[src/rtl/img_flow_sequencer_pkg.sv]
`default_nettype none
// ============================================================================
// Package     : img_flow_pkg
// Description : Shared constants and types for the image-flow stimulus
//               sequencer: memory index / word widths, word field positions,
//               the sequencer state encoding and the unpacked word layout.
// Revision    : 1.0 - initial release
// ============================================================================
package img_flow_pkg;

  localparam int ADDR_W     = 22;          // memory index width
  localparam int WORD_W     = 34;          // memory word width
  localparam int PIX_W      = WORD_W - 2;  // pixel payload width
  localparam int WORDS_W    = ADDR_W + 1;  // holds 2^ADDR_W accepted words
  localparam int INIT_BIT   = 1;
  localparam int RSTN_BIT   = 0;
  localparam int FIFO_DEPTH = 2;           // output buffer entries

  typedef enum logic [1:0] {
    IDLE  = 2'd0,
    RUN   = 2'd1,
    DRAIN = 2'd2,
    DONE  = 2'd3
  } fsm_state_t;

  // Field order matches the memory word: pixel in [33:2], init in [1],
  // rst_n in [0], so a plain cast converts between the two.
  typedef struct packed {
    logic [PIX_W-1:0] pixel;
    logic             init;
    logic             rst_n;
  } img_word_t;

endpackage : img_flow_pkg
`default_nettype wire

[src/rtl/img_flow_sequencer_fifo.sv]
`default_nettype none
// ============================================================================
// Module      : flow_fifo2
// Description : Two-entry output buffer built as a head register plus a tail
//               register. The head register drives the outputs directly, so
//               there is no combinational path from din_i to head_o.
// Ports       : clk, rst      - clock, synchronous active-high reset
//               clr_i         - synchronous flush (occupancy to zero)
//               push_i, din_i - write a word
//               pop_i         - consume the head word
//               head_o        - head word (registered)
//               valid_o       - head word present
//               full_o        - both entries occupied
// Revision    : 1.0 - initial release
// ============================================================================
module flow_fifo2
  import img_flow_pkg::*;
(
  input  logic      clk,
  input  logic      rst,
  input  logic      clr_i,
  input  logic      push_i,
  input  img_word_t din_i,
  input  logic      pop_i,
  output img_word_t head_o,
  output logic      valid_o,
  output logic      full_o
);

  img_word_t  head_q;
  img_word_t  tail_q;
  logic [1:0] occ_q;

  assign head_o  = head_q;
  assign valid_o = (occ_q != 2'd0);
  assign full_o  = (occ_q == 2'(FIFO_DEPTH));

  // The caller never pops when empty nor pushes when full without a pop.
  always_ff @(posedge clk) begin
    if (rst) begin
      head_q <= '0;
      tail_q <= '0;
      occ_q  <= '0;
    end else if (clr_i) begin
      occ_q <= '0;
    end else begin
      case ({push_i, pop_i})
        2'b10: begin
          if (occ_q == 2'd0) head_q <= din_i;
          else               tail_q <= din_i;
          occ_q <= occ_q + 2'd1;
        end
        2'b01: begin
          // With one entry the head simply goes invalid; copying the stale
          // tail is harmless and keeps the mux small.
          head_q <= tail_q;
          occ_q  <= occ_q - 2'd1;
        end
        2'b11: begin
          if (occ_q == 2'd2) begin
            head_q <= tail_q;
            tail_q <= din_i;
          end else begin
            head_q <= din_i;
          end
        end
        default: ;
      endcase
    end
  end

endmodule : flow_fifo2
`default_nettype wire

[src/rtl/img_flow_sequencer.sv]
`default_nettype none
// ============================================================================
// Module      : img_flow_sequencer
// Description : Walks the image-flow stimulus memory from index 0 to a
//               programmable last index and presents each 34-bit word as a
//               valid/ready stream (pixel, init, rst_n) through a 2-entry
//               buffer that absorbs downstream backpressure.
// Ports       : clk, rst           - clock, synchronous active-high reset
//               start, abort       - frame control pulses (abort wins)
//               cfg_last           - last index, sampled on accepted start
//               count / mem_data   - memory index out, word back (same cycle)
//               out_valid/out_ready, out_pixel/out_init/out_rst_n - stream
//               busy, done         - RUN/DRAIN status, end-of-frame pulse
//               words_out          - words accepted downstream this frame
// Config      : FRAME_LOOP_EN - when defined, the index wraps from last back
//               to 0 and the frame loops until aborted.
// Revision    : 1.0 - initial release
// ============================================================================
module img_flow_sequencer
  import img_flow_pkg::*;
(
  input  logic               clk,
  input  logic               rst,
  input  logic               start,
  input  logic               abort,
  input  logic [ADDR_W-1:0]  cfg_last,
  output logic [ADDR_W-1:0]  count,
  input  logic [WORD_W-1:0]  mem_data,
  output logic               out_valid,
  input  logic               out_ready,
  output logic [PIX_W-1:0]   out_pixel,
  output logic               out_init,
  output logic               out_rst_n,
  output logic               busy,
  output logic               done,
  output logic [WORDS_W-1:0] words_out
);

  fsm_state_t         state_q;
  logic [ADDR_W-1:0]  count_q;
  logic [ADDR_W-1:0]  last_q;
  logic [WORDS_W-1:0] words_q;
  logic               busy_q;
  logic               done_q;

  img_word_t fifo_din;
  img_word_t fifo_head;
  logic      fifo_valid;
  logic      fifo_full;
  logic      pop;
  logic      issue;
  logic      flush;

  assign fifo_din = img_word_t'(mem_data);
  assign pop      = fifo_valid & out_ready;
  assign flush    = abort & ((state_q == RUN) | (state_q == DRAIN));
  // A pop in the same cycle frees a slot, so a full buffer can still accept.
  assign issue    = (state_q == RUN) & ~abort & (~fifo_full | pop);

  flow_fifo2 u_fifo (
    .clk     (clk),
    .rst     (rst),
    .clr_i   (flush),
    .push_i  (issue),
    .din_i   (fifo_din),
    .pop_i   (pop),
    .head_o  (fifo_head),
    .valid_o (fifo_valid),
    .full_o  (fifo_full)
  );

  always_ff @(posedge clk) begin
    if (rst) begin
      state_q <= IDLE;
      count_q <= '0;
      last_q  <= '0;
      words_q <= '0;
      busy_q  <= 1'b0;
      done_q  <= 1'b0;
    end else begin
      done_q <= 1'b0;
      // A pop in the abort cycle still delivered its word, so it is counted.
      if (pop) words_q <= words_q + WORDS_W'(1);
      case (state_q)
        IDLE, DONE: begin
          if (start && !abort) begin
            last_q  <= cfg_last;
            count_q <= '0;
            words_q <= '0;
            busy_q  <= 1'b1;
            state_q <= RUN;
          end
        end
        RUN: begin
          if (abort) begin
            count_q <= '0;
            busy_q  <= 1'b0;
            state_q <= IDLE;
          end else if (issue) begin
            if (count_q == last_q) begin
`ifdef FRAME_LOOP_EN
              count_q <= '0;
`else
              // Index holds at last so a full-range frame never wraps.
              state_q <= DRAIN;
`endif
            end else begin
              count_q <= count_q + ADDR_W'(1);
            end
          end
        end
        DRAIN: begin
          if (abort) begin
            count_q <= '0;
            busy_q  <= 1'b0;
            state_q <= IDLE;
          end else if (pop && !fifo_full) begin
            // No pushes in DRAIN, so a pop while not full empties the buffer.
            busy_q  <= 1'b0;
            done_q  <= 1'b1;
            state_q <= DONE;
          end
        end
        default: state_q <= IDLE;
      endcase
    end
  end

  assign count     = count_q;
  assign out_valid = fifo_valid;
  assign out_pixel = fifo_head.pixel;
  assign out_init  = fifo_head.init;
  assign out_rst_n = fifo_head.rst_n;
  assign busy      = busy_q;
  assign done      = done_q;
  assign words_out = words_q;

endmodule : img_flow_sequencer
`default_nettype wire
[config.mk]
export PLATFORM = ihp-sg13g2
export DESIGN_NAME = img_flow_sequencer
export DESIGN_NICKNAME = d
export VERILOG_FILES = /design/src/rtl/img_flow_sequencer_pkg.sv /design/src/rtl/img_flow_sequencer_fifo.sv /design/src/rtl/img_flow_sequencer.sv
export SDC_FILE = /design/constraint.sdc
export NUM_CORES = 1
export LEC_CHECK = 0
export BUFFER_PORTS_ARGS = -buffer_cell sg13g2_buf_2
export CAP_MARGIN = 40
export CORE_ASPECT_RATIO = 1.25
export CORE_MARGIN = 20
export CORE_UTILIZATION = 57
export CTS_CLUSTER_SIZE = 6
export DETAILED_ROUTE_END_ITERATION = 12
export PLACE_DENSITY = 0.82
export SYNTH_ARGS = -nofsm -noshare
export SYNTH_HDL_FRONTEND = slang
export SYNTH_HIERARCHICAL = 1
export SYNTH_SLANG_ARGS = --single-unit
[constraint.sdc]
create_clock -name clk -period 2.38 [get_ports clk]
set_clock_uncertainty 0.15 [all_clocks]
set_input_delay 0.238 -clock clk [delete_from_list [all_inputs] [get_ports clk]]
set_output_delay 0.238 -clock clk [all_outputs]
set_load 0.01 [all_outputs]
Word level (Yosys, flattened, before mapping)
Index checks and enable logic that the tools add are counted.
W data, S select, Z words.
{"block": "totals", "out_inout_bits": 82, "word_cells": 93, "in_bits": 61, "regBits": 141}
{"block": "op_classes", "n_eq_ne": 18, "addsub": 4, "mux": 29, "reduce_logical": 19, "n_bitwise": 10}
{"operator": "$mux W34", "count": 4}
{"operator": "$mux W22", "count": 5}
{"operator": "$pmux W34 S3", "count": 1}
{"operator": "$mux W23", "count": 3}
{"operator": "$pmux W34 S2", "count": 1}
{"operator": "$pmux W22 S3", "count": 1}
{"operator": "$add A23 B1 Y23 const B", "count": 1}
{"operator": "$add A22 B1 Y22 const B", "count": 1}
{"operator": "$eq A22 B22 Y1", "count": 1}
{"operator": "$mux W2", "count": 6}
{"operator": "$reduce_and A4 Y1", "count": 3}
{"operator": "$eq A2 B2 Y1 const B", "count": 5}
{"operator": "$ne A2 B2 Y1 const B", "count": 5}
{"operator": "$ne A3 B2 Y1 const B", "count": 3}
{"operator": "$pmux W2 S3", "count": 1}
{"operator": "$reduce_and A3 Y1", "count": 2}
{"operator": "$reduce_bool A2 Y1", "count": 3}
{"operator": "$mux W1", "count": 5}
{"operator": "$and A1 B1 Y1", "count": 4}
{"operator": "$eq A2 B1 Y1 const B", "count": 2}
{"operator": "$logic_not A2 Y1", "count": 2}
{"operator": "$not A1 Y1", "count": 4}
{"operator": "$pmux W2 S2", "count": 1}
{"operator": "$reduce_or A2 Y1", "count": 2}
{"operator": "11 further kinds", "count": 14}

Longest topological paths before layout
Gate-level depths: netlist of run 1.
{"block": "logic_depth", "depth_word": 7, "depth_mapped": 11, "depth_no_buf": 8}

By module
The synthesis of run 1 kept the hierarchy.
{"module": "img_flow_sequencer", "seq_area_each_um2": 3478.2, "area_per_inst_um2": 7185.0, "instances": 1, "cells_each": 448}
{"module": "flow_fifo2", "seq_area_each_um2": 3429.2, "area_per_inst_um2": 6814.8, "instances": 1, "cells_each": 370}

Worst setup path after synthesis of run 1
No wires, ideal clock.
{"block": "synth_path", "path_type": "reg2reg", "startpoint": "reg u_fifo.occ_q[0]", "endpoint": "reg words_q[22] (netlist: words_out[22])", "setup_ns": 0.123, "required_ns": 2.107, "path_stages_with_launch": 10, "path_buffers": 1, "period_less_slack_ns": 1.773, "path_slack_ns": 0.607, "t_arrival_ns": 1.500, "cell_sequence": "dfrbpq_1 nor2_2 inv_1 and4_1 buf_8 nand4_1 nor4_2 nand4_1 or4_1 a21oi_2"}
{"block": "synth_between", "elab_chain_len": 5}
{"item": "start: declaration", "line": "img_flow_sequencer_fifo.sv:32", "rtl": "logic [1:0] occ_q;"}
{"item": "start signal: assignment", "line": "img_flow_sequencer_fifo.sv:51", "rtl": "occ_q <= occ_q + 2'd1;"}
{"item": "start signal: assignment", "line": "img_flow_sequencer_fifo.sv:57", "rtl": "occ_q <= occ_q - 2'd1;"}
{"item": "$reduce_bool A2 Y1 *", "line": "img_flow_sequencer_fifo.sv:35", "rtl": "assign valid_o = (occ_q != 2'd0);"}
{"item": "net out_valid", "line": "img_flow_sequencer.sv:29", "rtl": "output logic out_valid,"}
{"item": "$and A1 B1 Y1 *", "line": "img_flow_sequencer.sv:55", "rtl": "assign pop = fifo_valid & out_ready;"}
{"item": "$mux W23 *", "line": "img_flow_sequencer.sv:83", "rtl": "if (pop) words_q <= words_q + WORDS_W'(1);"}
{"item": "$mux W23", "line": "img_flow_sequencer.sv:86", "rtl": "if (start && !abort) begin"}
{"item": "$mux W23 *", "line": "img_flow_sequencer.sv:84", "rtl": "case (state_q)"}
{"item": "end signal: assignment", "line": "img_flow_sequencer.sv:83"}
{"item": "end: declaration", "line": "img_flow_sequencer.sv:42", "rtl": "logic [WORDS_W-1:0] words_q;"}
The timed path passes the listed nets; every way through them passes the cells marked *.
A chain may end at the register's enable or synchronous reset.

Worst setup path in the final report of run 1
{"block": "layout_path", "startpoint": "reg u_fifo.occ_q[0]", "endpoint": "reg u_fifo/tail_q[19] (netlist bit)"}
{"block": "layout_between", "elab_chain_len": 7, "elab_cells_between_ends": 14, "classes_between": "eq/ne (5); mux (1); bitwise (4); reduce/logical (4)"}
{"item": "$reduce_bool A2 Y1 / $eq A2 B2 Y1 (equally long branches)", "line": "img_flow_sequencer_fifo.sv:35, img_flow_sequencer_fifo.sv:36"}
{"item": "$and A1 B1 Y1 / $not A1 Y1 (equally long branches)", "line": "img_flow_sequencer.sv:55, img_flow_sequencer.sv:58"}
{"item": "$or A1 B1 Y1 *", "line": "img_flow_sequencer.sv:58", "rtl": "assign issue = (state_q == RUN) & ~abort & (~fifo_full | pop);"}
{"item": "$and A1 B1 Y1 *", "line": "img_flow_sequencer.sv:58"}
{"item": "net issue", "line": "img_flow_sequencer.sv:51", "rtl": "logic issue;"}
{"item": "$eq A2 B2 Y1", "line": "img_flow_sequencer_fifo.sv:47", "rtl": "case ({push_i, pop_i})"}
{"item": "$ne A2 B2 Y1 (no source line) / $reduce_bool A2 Y1 (equally long branches)"}
{"item": "$reduce_and A4 Y1 (no source line)"}
{"item": "end signal: assignment", "line": "img_flow_sequencer_fifo.sv:50", "rtl": "else tail_q <= din_i;"}
{"item": "end signal: assignment", "line": "img_flow_sequencer_fifo.sv:62", "rtl": "tail_q <= din_i;"}
{"item": "end: declaration", "line": "img_flow_sequencer_fifo.sv:31", "rtl": "img_word_t tail_q;"}
Marks and branches as above.

==> results by group, run 1 <==
Logic synthesis
  • Compound-gate portion of the synthesized area: 12.07%
  • Mapped cell area: 14,000 um2
  • Sequential-to-total area share from yosys stat: 49.34%
  • Post-synth top flop: dfrbpq_1
  • Simple-Gate Fraction of Synth Area: 24.62%
  • Largest family of logic cells by synthesized area: simple AND/OR/NAND/NOR gates
  • Post-synth top cells: dfrbpq_1, nand2_1, nor2_1
  • Area leader, netlist: dfrbpq_1
  • Cell variety after synth: 38
  • Syn avg cell area: 17.11 um2
  • #FFs+latches synth: 141
  • Synth area leaders: dfrbpq_1, nand2_1, a221oi_1, nor2_1, xnor2_1
  • Top-count cell post-synth: dfrbpq_1
  • Mapped Cells: 818
  • Synth Warn #: 4
  • Mux cell area share after synthesis: 1.166%
  • Area fraction of the dominant cell type after synthesis: 49.34%
  • Post-synthesis xor/xnor area fraction: 5.184%

Timing
  • Setup violators final: 0
  • Final count of pins violating max slew: 0
  • Final worst path period share: 92.24%
  • Max-fanout violation count: 1
  • RSZ-0062 raised after global routing: false
  • Setup TNS: 0 ps
  • Fin. Hold Viols: 0
  • Fin crit period: 2195 ps
  • Worst slew pin tran: 512.4 ps
  • Slew headroom: 79.57%
  • Fmax: 0.4555 GHz

Clock network
  • CTS sink count: 141
  • Clock buffers created by TritonCTS: 49
  • Htree depth: 5
  • Root cell of the clock tree: buf_8
  • Skew-Pair Late Insertion Delay: 370 ps
  • Clk pin slew, worst setup/hold paths: 30 ps
  • CTS tree: built
  • CTS max path bufs: 3

Power
  • PwrDens: 391.1 nW/um2
  • Static leakage: 0.4669 uW
  • Worst VDD drop: 0.01538 V

Floorplanning
  • Die width: 180.2 um
  • Die area: 38,780 um2
  • Row cnt: 45
  • Area of the core: 23,760 um2
  • Tap cells: 0
  • Top Ports: 143
  • Die Ht: 215.2 um
  • Initial core utilization: 58.92%

Cells and area
  • Sequential Area: 6907 um2
  • Share of layout cells above drive strength 1: 21.77%
  • Fill cell count: 987
  • Final #Nets: 1,281
  • Area Overhead vs Synth: 31.80%
  • Multi-input logic area: 6026 um2
  • ANT cells: 0
  • Post-route cell area: 18,450 um2
  • Utilization after layout: 77.66%

Place
  • Port buffer count: 142
  • Placer Congestion: 0.5350
  • Hpwl dp: 21,780 um
  • Placed Area: 15,860 um2

Run status
  • Outcome: finished, violations left
  • Failing checks: max-fanout violations

Worst setup path
  • Worst setup EP type: register
  • FF-to-FF setup slack: 180 ps
  • CP Launch Type: register
  • Crit Path Max Fanout: 7
  • Kind of critical path: register to register
  • Crit Reg-Reg Endpoint: u_fifo/tail_q[19]
  • R2R cell count: 10
  • Worst endpoint required time: 2470 ps
  • RR Startpoint: u_fifo/occ_q[0]
  • WP data arrival: 2290 ps

Global route
  • GRT Residual Overflow: 0
  • Largest net degree at the start of global routing: 17
  • Initial antenna violation count: 0
  • Gr usage total: 10.36%
  • First-pass GRT wire length: 46,580 um
  • Vias in the first global route: 6,898

Drt
  • Wl on Metal2: 16,880 um
  • Via/cell ratio: 5.655
  • Drt wl/cell: 24.03 um
  • Drt pass-1 iters: 5
  • Routed Antenna Nets: 0
  • Drt drc: 0
  • WL Metal4: 1537 um
  • Vias: 6,961
  • Final WL: 29,580 um
  • DRT iter0 DRCs: 447
  • Metal3 WL post-DR: 11,160 um

Job
  • Total of max-cap violations: 0

Hold path
  • Worst hold start: start
  • Min-Delay Path Class: input port to register
  • Hold path endpoint: state_q[0]
  • Hold depth: 4
cell usage in the layout, fill, tap and decap left out, drive strengths merged, types with 4 or more instances in the layout:
cell           n
buf          264
nand2        144
dfrbpq       141
tiehi        141
nor2          78
a21oi         77
dlygate4sd3   60
and2          50
nor3          43
a221oi        39
xnor2         35
inv           33
nand4         21
nand3         21
xor2          15
a21o          11
mux2           9
nand2b         8
o21ai          8
nor4           8
nor2b          7
and4           4
and3           4
repair_timing:
action / CTS / global route
hold buffers: 60 / 0
gates resized for setup: 0 / 1
setup endpoints to repair: 0 / 3
setup buffers: 0 / 4
endpoints found under the hold margin: 89 / 0
through the flow:
step	instances	total power (uW)	setup slack, ps	hold WS (ps)
3_5_place_dp	1105	4279	413.3	141.0
4_1_cts	1227	7210	66.57	51.84
6_report	1231	7217	184.7	67.04
3_3_place_gp	1105	4256	494.2	135.1
2_1_floorplan	957	4080	607.0	126.6
5_1_grt	1231	7456	29.01	85.11
layout make-up:
class	count	area share, %
flip-flops and latches	141	37.43
multi-input cells	592	32.65
repair buffers	275	15.24
clock buffers	49	8.151
tie cells	141	5.546
inverters	20	0.5900
clock inverters	13	0.3835
state kept, by name (all words and copies together), names as in the netlist:
register       flops
words_out         23
u_fifo/occ_q       2
u_fifo/tail_q     34
state_q            2
busy               1
done               1
last_q            22
u_fifo/head_o     34
count             22
cells by family after synthesis:
group	after synthesis
and+or+nand+nor	395
DFF	141
AOI/OAI and AO/OA	138
buffers and inverters	83
xor gates and xnor gates	50
muxes	9
other	2
critical path, cell delays in order (launching register included):
cell	delay (ps)
dfrbpq_1	250
nor2_2	90
inv_1	110
nand2_1	150
a21oi_1	150
nor2b_2	180
and3_1	270
buf_1	180
nand2_2	90
a21oi_2	60
dlygate4sd3_1	380
how the worst max path moves through the flow:
stage,depth (start not counted),end,slack (ps),startpoint
5_1_grt,10,u_fifo/tail_q[19],30,u_fifo/occ_q[0]
4_1_cts,10,u_fifo/tail_q[21],70,u_fifo/occ_q[0]
2_1_floorplan,9,words_out[22],610,u_fifo/occ_q[0]
6_report,10,u_fifo/tail_q[19],180,u_fifo/occ_q[0]
3_3_place_gp,8,words_out[22],490,u_fifo/occ_q[0]
3_5_place_dp,8,words_out[22],410,u_fifo/occ_q[0]
power by group:
| group | switching, uW | internal [uW] | total, uW |
|---|---|---|---|
| Combinational | 480 | 326 | 806 |
| Sequential | 75.3 | 3460 | 3530 |
| Clock | 873 | 2010 | 2880 |
| Total | 1430 | 5790 | 7220 |
per-layer routing:
layer	GRT usage, %	share of wire (%)	vias to the layer above
Metal1	-	-	3583
Metal2	29.45	57	3123
Metal3	13.57	38	251
Metal4	0.6888	5.2	4
Metal5	0	0.014	-
Note: power is estimated with default switching activity, not from simulation.
==> run 2: changes to the inputs <==
- CORE_UTILIZATION: 57 -> 60
- PLACE_DENSITY: 0.82 -> 0.86
- clock period: 2.38 -> 2.83 ns (I/O delays scaled with it)
==> run 2 against run 1 <==
The flow still finishes with violations (max-fanout violations). Global-route usage is 0.70 points higher. Combinational power is 16% lower. Sequential share of layout area is 0.32 points higher. Clock power is 16% lower. Die area is 4.0% lower. Routed wire length is 2.9% higher. Count of clock-buffer cells in the layout stayed put. Largest power group unchanged.
==> results by group, run 2 (same netlist as run 1, synthesis figures left out) <==
Floorplanning
  • Die Ht: 210.8 um (-2.1%)
  • Row cnt: 44 (-2.2%)
  • Die width: 176.6 um (-2.0%)
  • Initial core utilization: 61.75% (+2.8 points)
  • Top Ports: 143 (unchanged)
  • Die area: 37,230 um2 (-4.0%)
  • Area of the core: 22,670 um2 (-4.6%)
  • Tap cells: 0 (unchanged)

Timing
  • Slew headroom: 82.34% (+2.8 points)
  • Setup violators final: 0 (unchanged)
  • Fmax: 0.4369 GHz (-4.1%)
  • Final count of pins violating max slew: 0 (unchanged)
  • Fin crit period: 2289 ps (+93.27 ps)
  • Worst slew pin tran: 442.8 ps (-69.57 ps)
  • Fin. Hold Viols: 0 (unchanged)
  • Final worst path period share: 80.87% (-11 points)
  • Setup TNS: 0 ps (unchanged)
  • RSZ-0062 raised after global routing: false
  • Max-fanout violation count: 1 (unchanged)
  • Worst hold slack: 36.50 ps (-30.54 ps)

Drt
  • Routed Antenna Nets: 0 (unchanged)
  • Vias: 6,954 (-0.10%)
  • Final WL: 30,430 um (+2.9%)
  • Drt pass-1 iters: 5 (unchanged)
  • Drt wl/cell: 25.02 um (+4.1%)
  • Via/cell ratio: 5.719 (+1.1%)
  • DRT iter0 DRCs: 477 (+6.7%)
  • Drt drc: 0 (unchanged)

Cells and area
  • Area Overhead vs Synth: 30.68%
  • ANT cells: 0 (unchanged)
  • Multi-input logic area: 6026 um2 (unchanged)
  • Final non-filler cell total: 1,216 (-1.2%)
  • Share of layout cells above drive strength 1: 21.71% (-0.060 points)
  • Post-route cell area: 18,290 um2 (-0.86%)
  • Fill cell count: 885 (-10%)
  • Commonest non-fill, non-tap cell in the layout: buf_2
  • Sequential Area: 6907 um2 (unchanged)
  • Utilization after layout: 80.69% (+3.0 points)
  • Most frequent cells in the layout: buf_2, dfrbpq_1, tiehi
  • Final #Nets: 1,266 (-1.2%)

Worst setup path
  • Worst setup EP type: register
  • Crit Path Max Fanout: 8 (+1)
  • R2R cell count: 9 (-1)
  • FF-to-FF setup slack: 540 ps (+360 ps)
  • CP Launch Type: register
  • RR Startpoint: u_fifo/occ_q[0]
  • Crit Reg-Reg Endpoint: u_fifo/head_o[21]
  • WP data arrival: 2340 ps (+50 ps)
  • Worst endpoint required time: 2880 ps (+410 ps)
  • Kind of critical path: register to register

Global route
  • Vias in the first global route: 6,819 (-1.1%)
  • Gr usage total: 11.06% (+0.70 points)
  • Metal3 Resource Use GR: 14.49% (+0.92 points)
  • GRT Residual Overflow: 0 (unchanged)
  • First-pass GRT wire length: 47,330 um (+1.6%)
  • Initial antenna violation count: 0 (unchanged)
  • Most Crowded Layer GR: Metal2
  • Largest net degree at the start of global routing: 17 (unchanged)
  • Global-route Metal4 utilization: 0.2781% (-0.41 points)
  • Metal2 Use GR: 31.46% (+2.0 points)

Place
  • Placer Congestion: 0.5274 (-1.4%)
  • Placed Area: 15,810 um2 (-0.34%)
  • Hpwl dp: 21,310 um (-2.1%)
  • Placed Instances: 1,098 (-0.63%)
  • Port buffer count: 142 (unchanged)

Clock network
  • Root cell of the clock tree: buf_8
  • Post-cts sizing count: 0 (unchanged)
  • Clock buffers created by TritonCTS: 49 (unchanged)
  • Skew-Pair Late Insertion Delay: 370 ps (about the same)
  • CTS max path bufs: 3 (unchanged)
  • Clk pin slew, worst setup/hold paths: 30 ps (about the same)
  • CTS tree: built
  • Setup Buffers After CTS: 0 (unchanged)
  • CTS sink count: 141 (unchanged)
  • Hold_buf cts: 56 (-6.7%)
  • Htree depth: 5 (unchanged)

Hold path
  • Hold path endpoint: busy
  • Worst hold start: rst
  • Min-Delay Path Class: input port to register
  • Hold depth: 4 (unchanged)

Run status
  • Outcome: finished, violations left
  • Failing checks: max-fanout violations

Power
  • Switching Power: 1214 uW (-15%)
  • Combinational Power Share: 11.2% (about the same)
  • P_int: 4861 uW (-16%)
  • Worst VDD drop: 0.002568 V (-83%)
  • PwrDens: 332.1 nW/um2 (-15%)
  • Sw frac: 19.98% (+0.19 points)
  • Seq pwr share: 48.9% (about the same)
  • Static leakage: 0.4114 uW (-12%)
  • Clock Power Share: 39.9% (about the same)

Job
  • Total of max-cap violations: 0 (unchanged)
## run 2: cell count changes in the layout (fill, tap and decap cells not counted), sizes merged
cell | previous run | this run
dlygate4sd3 | 60 | 56
buf | 264 | 253
## run 2: critical path: stages, from the launching register on
cell and delay [ps]:
dfrbpq_1 250, nor2_2 90, inv_1 100, nand2_1 170, a21oi_1 310, inv_1 80
o21ai_1 380, buf_1 260, a221oi_1 130, nor3_1 200
## run 2: power by group through the flow
stage               registers (uW)  logic, uW  clock network [uW]
floorplan                     2990        438                   0
global placement              2980        592                   0
detailed placement            2990        604                   0
CTS                           2970        656                2420
global route                  2980        749                2540
finish                        2970        680                2420
## run 2: cell type report
type | count | share of cell area [%]
flip-flops and latches | 141 | 37.76
multi-input cells | 592 | 32.94
repair buffers | 260 | 14.51
clock buffers | 49 | 8.222
tie cells | 141 | 5.594
inverters | 20 | 0.5951
clock inverters | 13 | 0.3868
## run 2: worst max path at each step
stage,startpoint,cells after the start,slack [ps],end
detailed placement,abort,9,680,u_fifo/head_o[21]
finish,u_fifo/occ_q[0],9,540,u_fifo/head_o[21]
global route,u_fifo/occ_q[0],9,340,u_fifo/head_o[21]
CTS,u_fifo/occ_q[0],9,670,u_fifo/head_o[21]
floorplan,u_fifo/occ_q[0],9,1060,words_out[22]
global placement,u_fifo/occ_q[0],10,750,u_fifo/head_o[6]
## run 2: through the flow
| step | power [uW] | setup slack [ps] |
|---|---|---|
| floorplan | 3431 | 1057 |
| global placement | 3576 | 745.0 |
| detailed placement | 3592 | 677.9 |
| CTS | 6047 | 673.7 |
| global route | 6270 | 336.2 |
| finish | 6075 | 541.4 |
## run 2: per-layer routing
| layer | vias to the layer above | wire [um] |
|---|---|---|
| Metal3 | 289 | 11430 |
| Metal1 | 3565 | - |
| Metal2 | 3098 | 17190 |
| Metal5 | - | 16 |
| Metal4 | 2 | 1794 |
==> run 3: changes to the inputs <==
- CORE_UTILIZATION: 60 -> 57
- PLACE_DENSITY: 0.86 -> 0.82
- clock period: 2.83 -> 2.2 ns (I/O delays scaled with it)
==> run 3 against run 2 <==
The flow still finishes with violations (max-fanout violations). Combinational power rose by 29%. Sequential share of layout area fell by 0.28 points. Clock power rose by 28%. Largest power group unchanged. Sequential cell count did not move. Count of clock-buffer cells in the layout did not move. Power rose by 28%.
==> results by group, run 3 (same netlist as run 1, synthesis figures left out) <==
Clock network
  • Clock buffers created by TritonCTS: 49 (unchanged)
  • Skew-Pair Late Insertion Delay: 370 ps (about the same)
  • Htree depth: 5 (unchanged)
  • Root cell of the clock tree: buf_8
  • CTS max path bufs: 3 (unchanged)
  • CTS sink count: 141 (unchanged)
  • CTS tree: built
  • Clk pin slew, worst setup/hold paths: 30 ps (about the same)

Worst setup path
  • Crit path cell chain: nor2_2, inv_1, and4_1, nand4_1, nor4_2, nand4_1, or4_1, a21oi_2
  • Most used cell, CP: nand4_1
  • Worst endpoint required time: 2290 ps (-590 ps)
  • CP Buf/Inv Count: 1 (-2)
  • Crit Path Max Fanout: 6 (-2)
  • Kind of critical path: register to register
  • Worst setup EP type: register
  • CP top delay family: simple AND/OR/NAND/NOR gates
  • CP Launch Type: register
  • CP max stage cell: nor4_2
  • WP data arrival: 2040 ps (-300 ps)
  • Peak per-stage delay on the critical path: 280 ps (-100 ps)

Timing
  • RSZ-0062 raised after global routing: false
  • Final count of pins violating max slew: 0 (unchanged)
  • Worst slew pin tran: 391.1 ps (-51.68 ps)
  • Max-fanout violation count: 1 (unchanged)
  • Final worst path period share: 88.80% (+7.9 points)
  • Fin crit period: 1954 ps (-335.1 ps)
  • Fin. Hold Viols: 0 (unchanged)
  • Setup TNS: 0 ps (unchanged)
  • Fmax: 0.5119 GHz (+17%)
  • Slew headroom: 84.40% (+2.1 points)
  • Setup violators final: 0 (unchanged)

Drt
  • Vias: 6,838 (-1.7%)
  • Routed Antenna Nets: 0 (unchanged)
  • Drt drc: 0 (unchanged)
  • Final WL: 28,730 um (-5.6%)
  • Drt pass-1 iters: 4 (-1)
  • Drt wl/cell: 23.39 um (-6.5%)
  • DRT iter0 DRCs: 349 (-27%)
  • Via/cell ratio: 5.568 (-2.6%)

Cells and area
  • Share of layout cells above drive strength 1: 21.91% (+0.20 points)
  • ANT cells: 0 (unchanged)
  • Fill cell count: 975 (+10%)
  • Sequential Area: 6907 um2 (unchanged)
  • Multi-input logic area: 6026 um2 (unchanged)
  • Area Overhead vs Synth: 31.64%
  • Final #Nets: 1,278 (+0.95%)
  • Commonest non-fill, non-tap cell in the layout: buf_2
  • Most frequent cells in the layout: buf_2, dfrbpq_1, tiehi

Power
  • Worst VDD drop: 0.006001 V (+130%)
  • PwrDens: 422.5 nW/um2 (+27%)
  • Power after layout: 7787 uW (+28%)
  • Static leakage: 0.4713 uW (+15%)

Floorplanning
  • Area of the core: 23,760 um2 (+4.8%)
  • Tap cells: 0 (unchanged)
  • Die width: 180.2 um (+2.0%)
  • Die Ht: 215.2 um (+2.1%)
  • Top Ports: 143 (unchanged)
  • Row cnt: 45 (+2.3%)
  • Initial core utilization: 58.92% (-2.8 points)
  • Die area: 38,780 um2 (+4.2%)

Place
  • Placer Congestion: 0.5377 (+2.0%)
  • Port buffer count: 142 (unchanged)
  • Hpwl dp: 21,550 um (+1.1%)

Global route
  • Initial antenna violation count: 0 (unchanged)
  • First-pass GRT wire length: 45,370 um (-4.2%)
  • Global-route Metal4 utilization: 0.07126% (-0.21 points)
  • Largest net degree at the start of global routing: 17 (unchanged)
  • Vias in the first global route: 6,818 (-0.015%)
  • Gr usage total: 10.04% (-1.0 points)
  • Most Crowded Layer GR: Metal2
  • Metal3 Resource Use GR: 13.61% (-0.88 points)
  • GRT Residual Overflow: 0 (unchanged)
  • Metal2 Use GR: 28.55% (-2.9 points)

Run status
  • Failing checks: max-fanout violations
  • Outcome: finished, violations left

Hold path
  • Min-Delay Path Class: input port to register

Job
  • Total of max-cap violations: 0 (unchanged)
## run 3: what timing repair did
action	CTS	global route
setup buffers	0	0
hold endpoints to repair	88	0
resized for setup	0	0
hold buffers	58	0
## run 3: cell type report
cell class                 count  share of cell area [%]
clock buffer                  49                   8.162
clock inverter                13                  0.3840
inverter                      20                  0.5907
multi-input combinational    592                   32.70
sequential                   141                   37.48
tie                          141                   5.553
timing repair buffer         272                   15.13
## run 3: per-stage QoR
stage / cell area [um2] / instances / worst slack [ps] / hold slack (ps) / util (%)
finish: 18430 / 1228 / 246.5 / 72.31 / 77.56
global route: 18430 / 1228 / 99.48 / 74.69 / 77.56
CTS: 18430 / 1228 / 233.9 / 58.80 / 77.56
detailed placement: 15910 / 1108 / 265.8 / 143.1 / 66.95
global placement: 15910 / 1108 / 330.0 / 134.4 / 66.95
floorplan: 15010 / 957 / 427.0 / 126.6 / -
## run 3: path summary, 6_finish.rpt
| check | slack [ps] | depth (start not counted) | start | endpoint |
|---|---|---|---|---|
| worst max-delay path | 250 | 8 | u_fifo/occ_q[0] | words_out[22] |
| worst min-delay path | 70 | 4 | start | state_q[0] |
| worst max register to register | 250 | 8 | u_fifo/occ_q[0] | words_out[22] |
| worst min register to register | 150 | 2 | u_fifo/tail_q[0] | u_fifo/tail_q[0] |
## run 3: report_power, final
group	switching (uW)	internal (uW)	total [uW]
Clock	922	2170	3090
Combinational	520	360	880
Sequential	76.5	3740	3820
## run 3: routing by layer
layer | wire length [um] | vias to the layer above
Metal1 | - | 3581
Metal2 | 16350 | 3065
Metal3 | 11090 | 192
Metal4 | 1289 | 0
Metal5 | 0 | -
## run 3: worst reg2reg max path, stage by stage (launching register included)
cell and delay [ps]:
dfrbpq_1 250, nor2_2 90, inv_1 110, and4_1 240, nand4_1 230, nor4_2 280
nand4_1 200, or4_1 210, a21oi_2 70
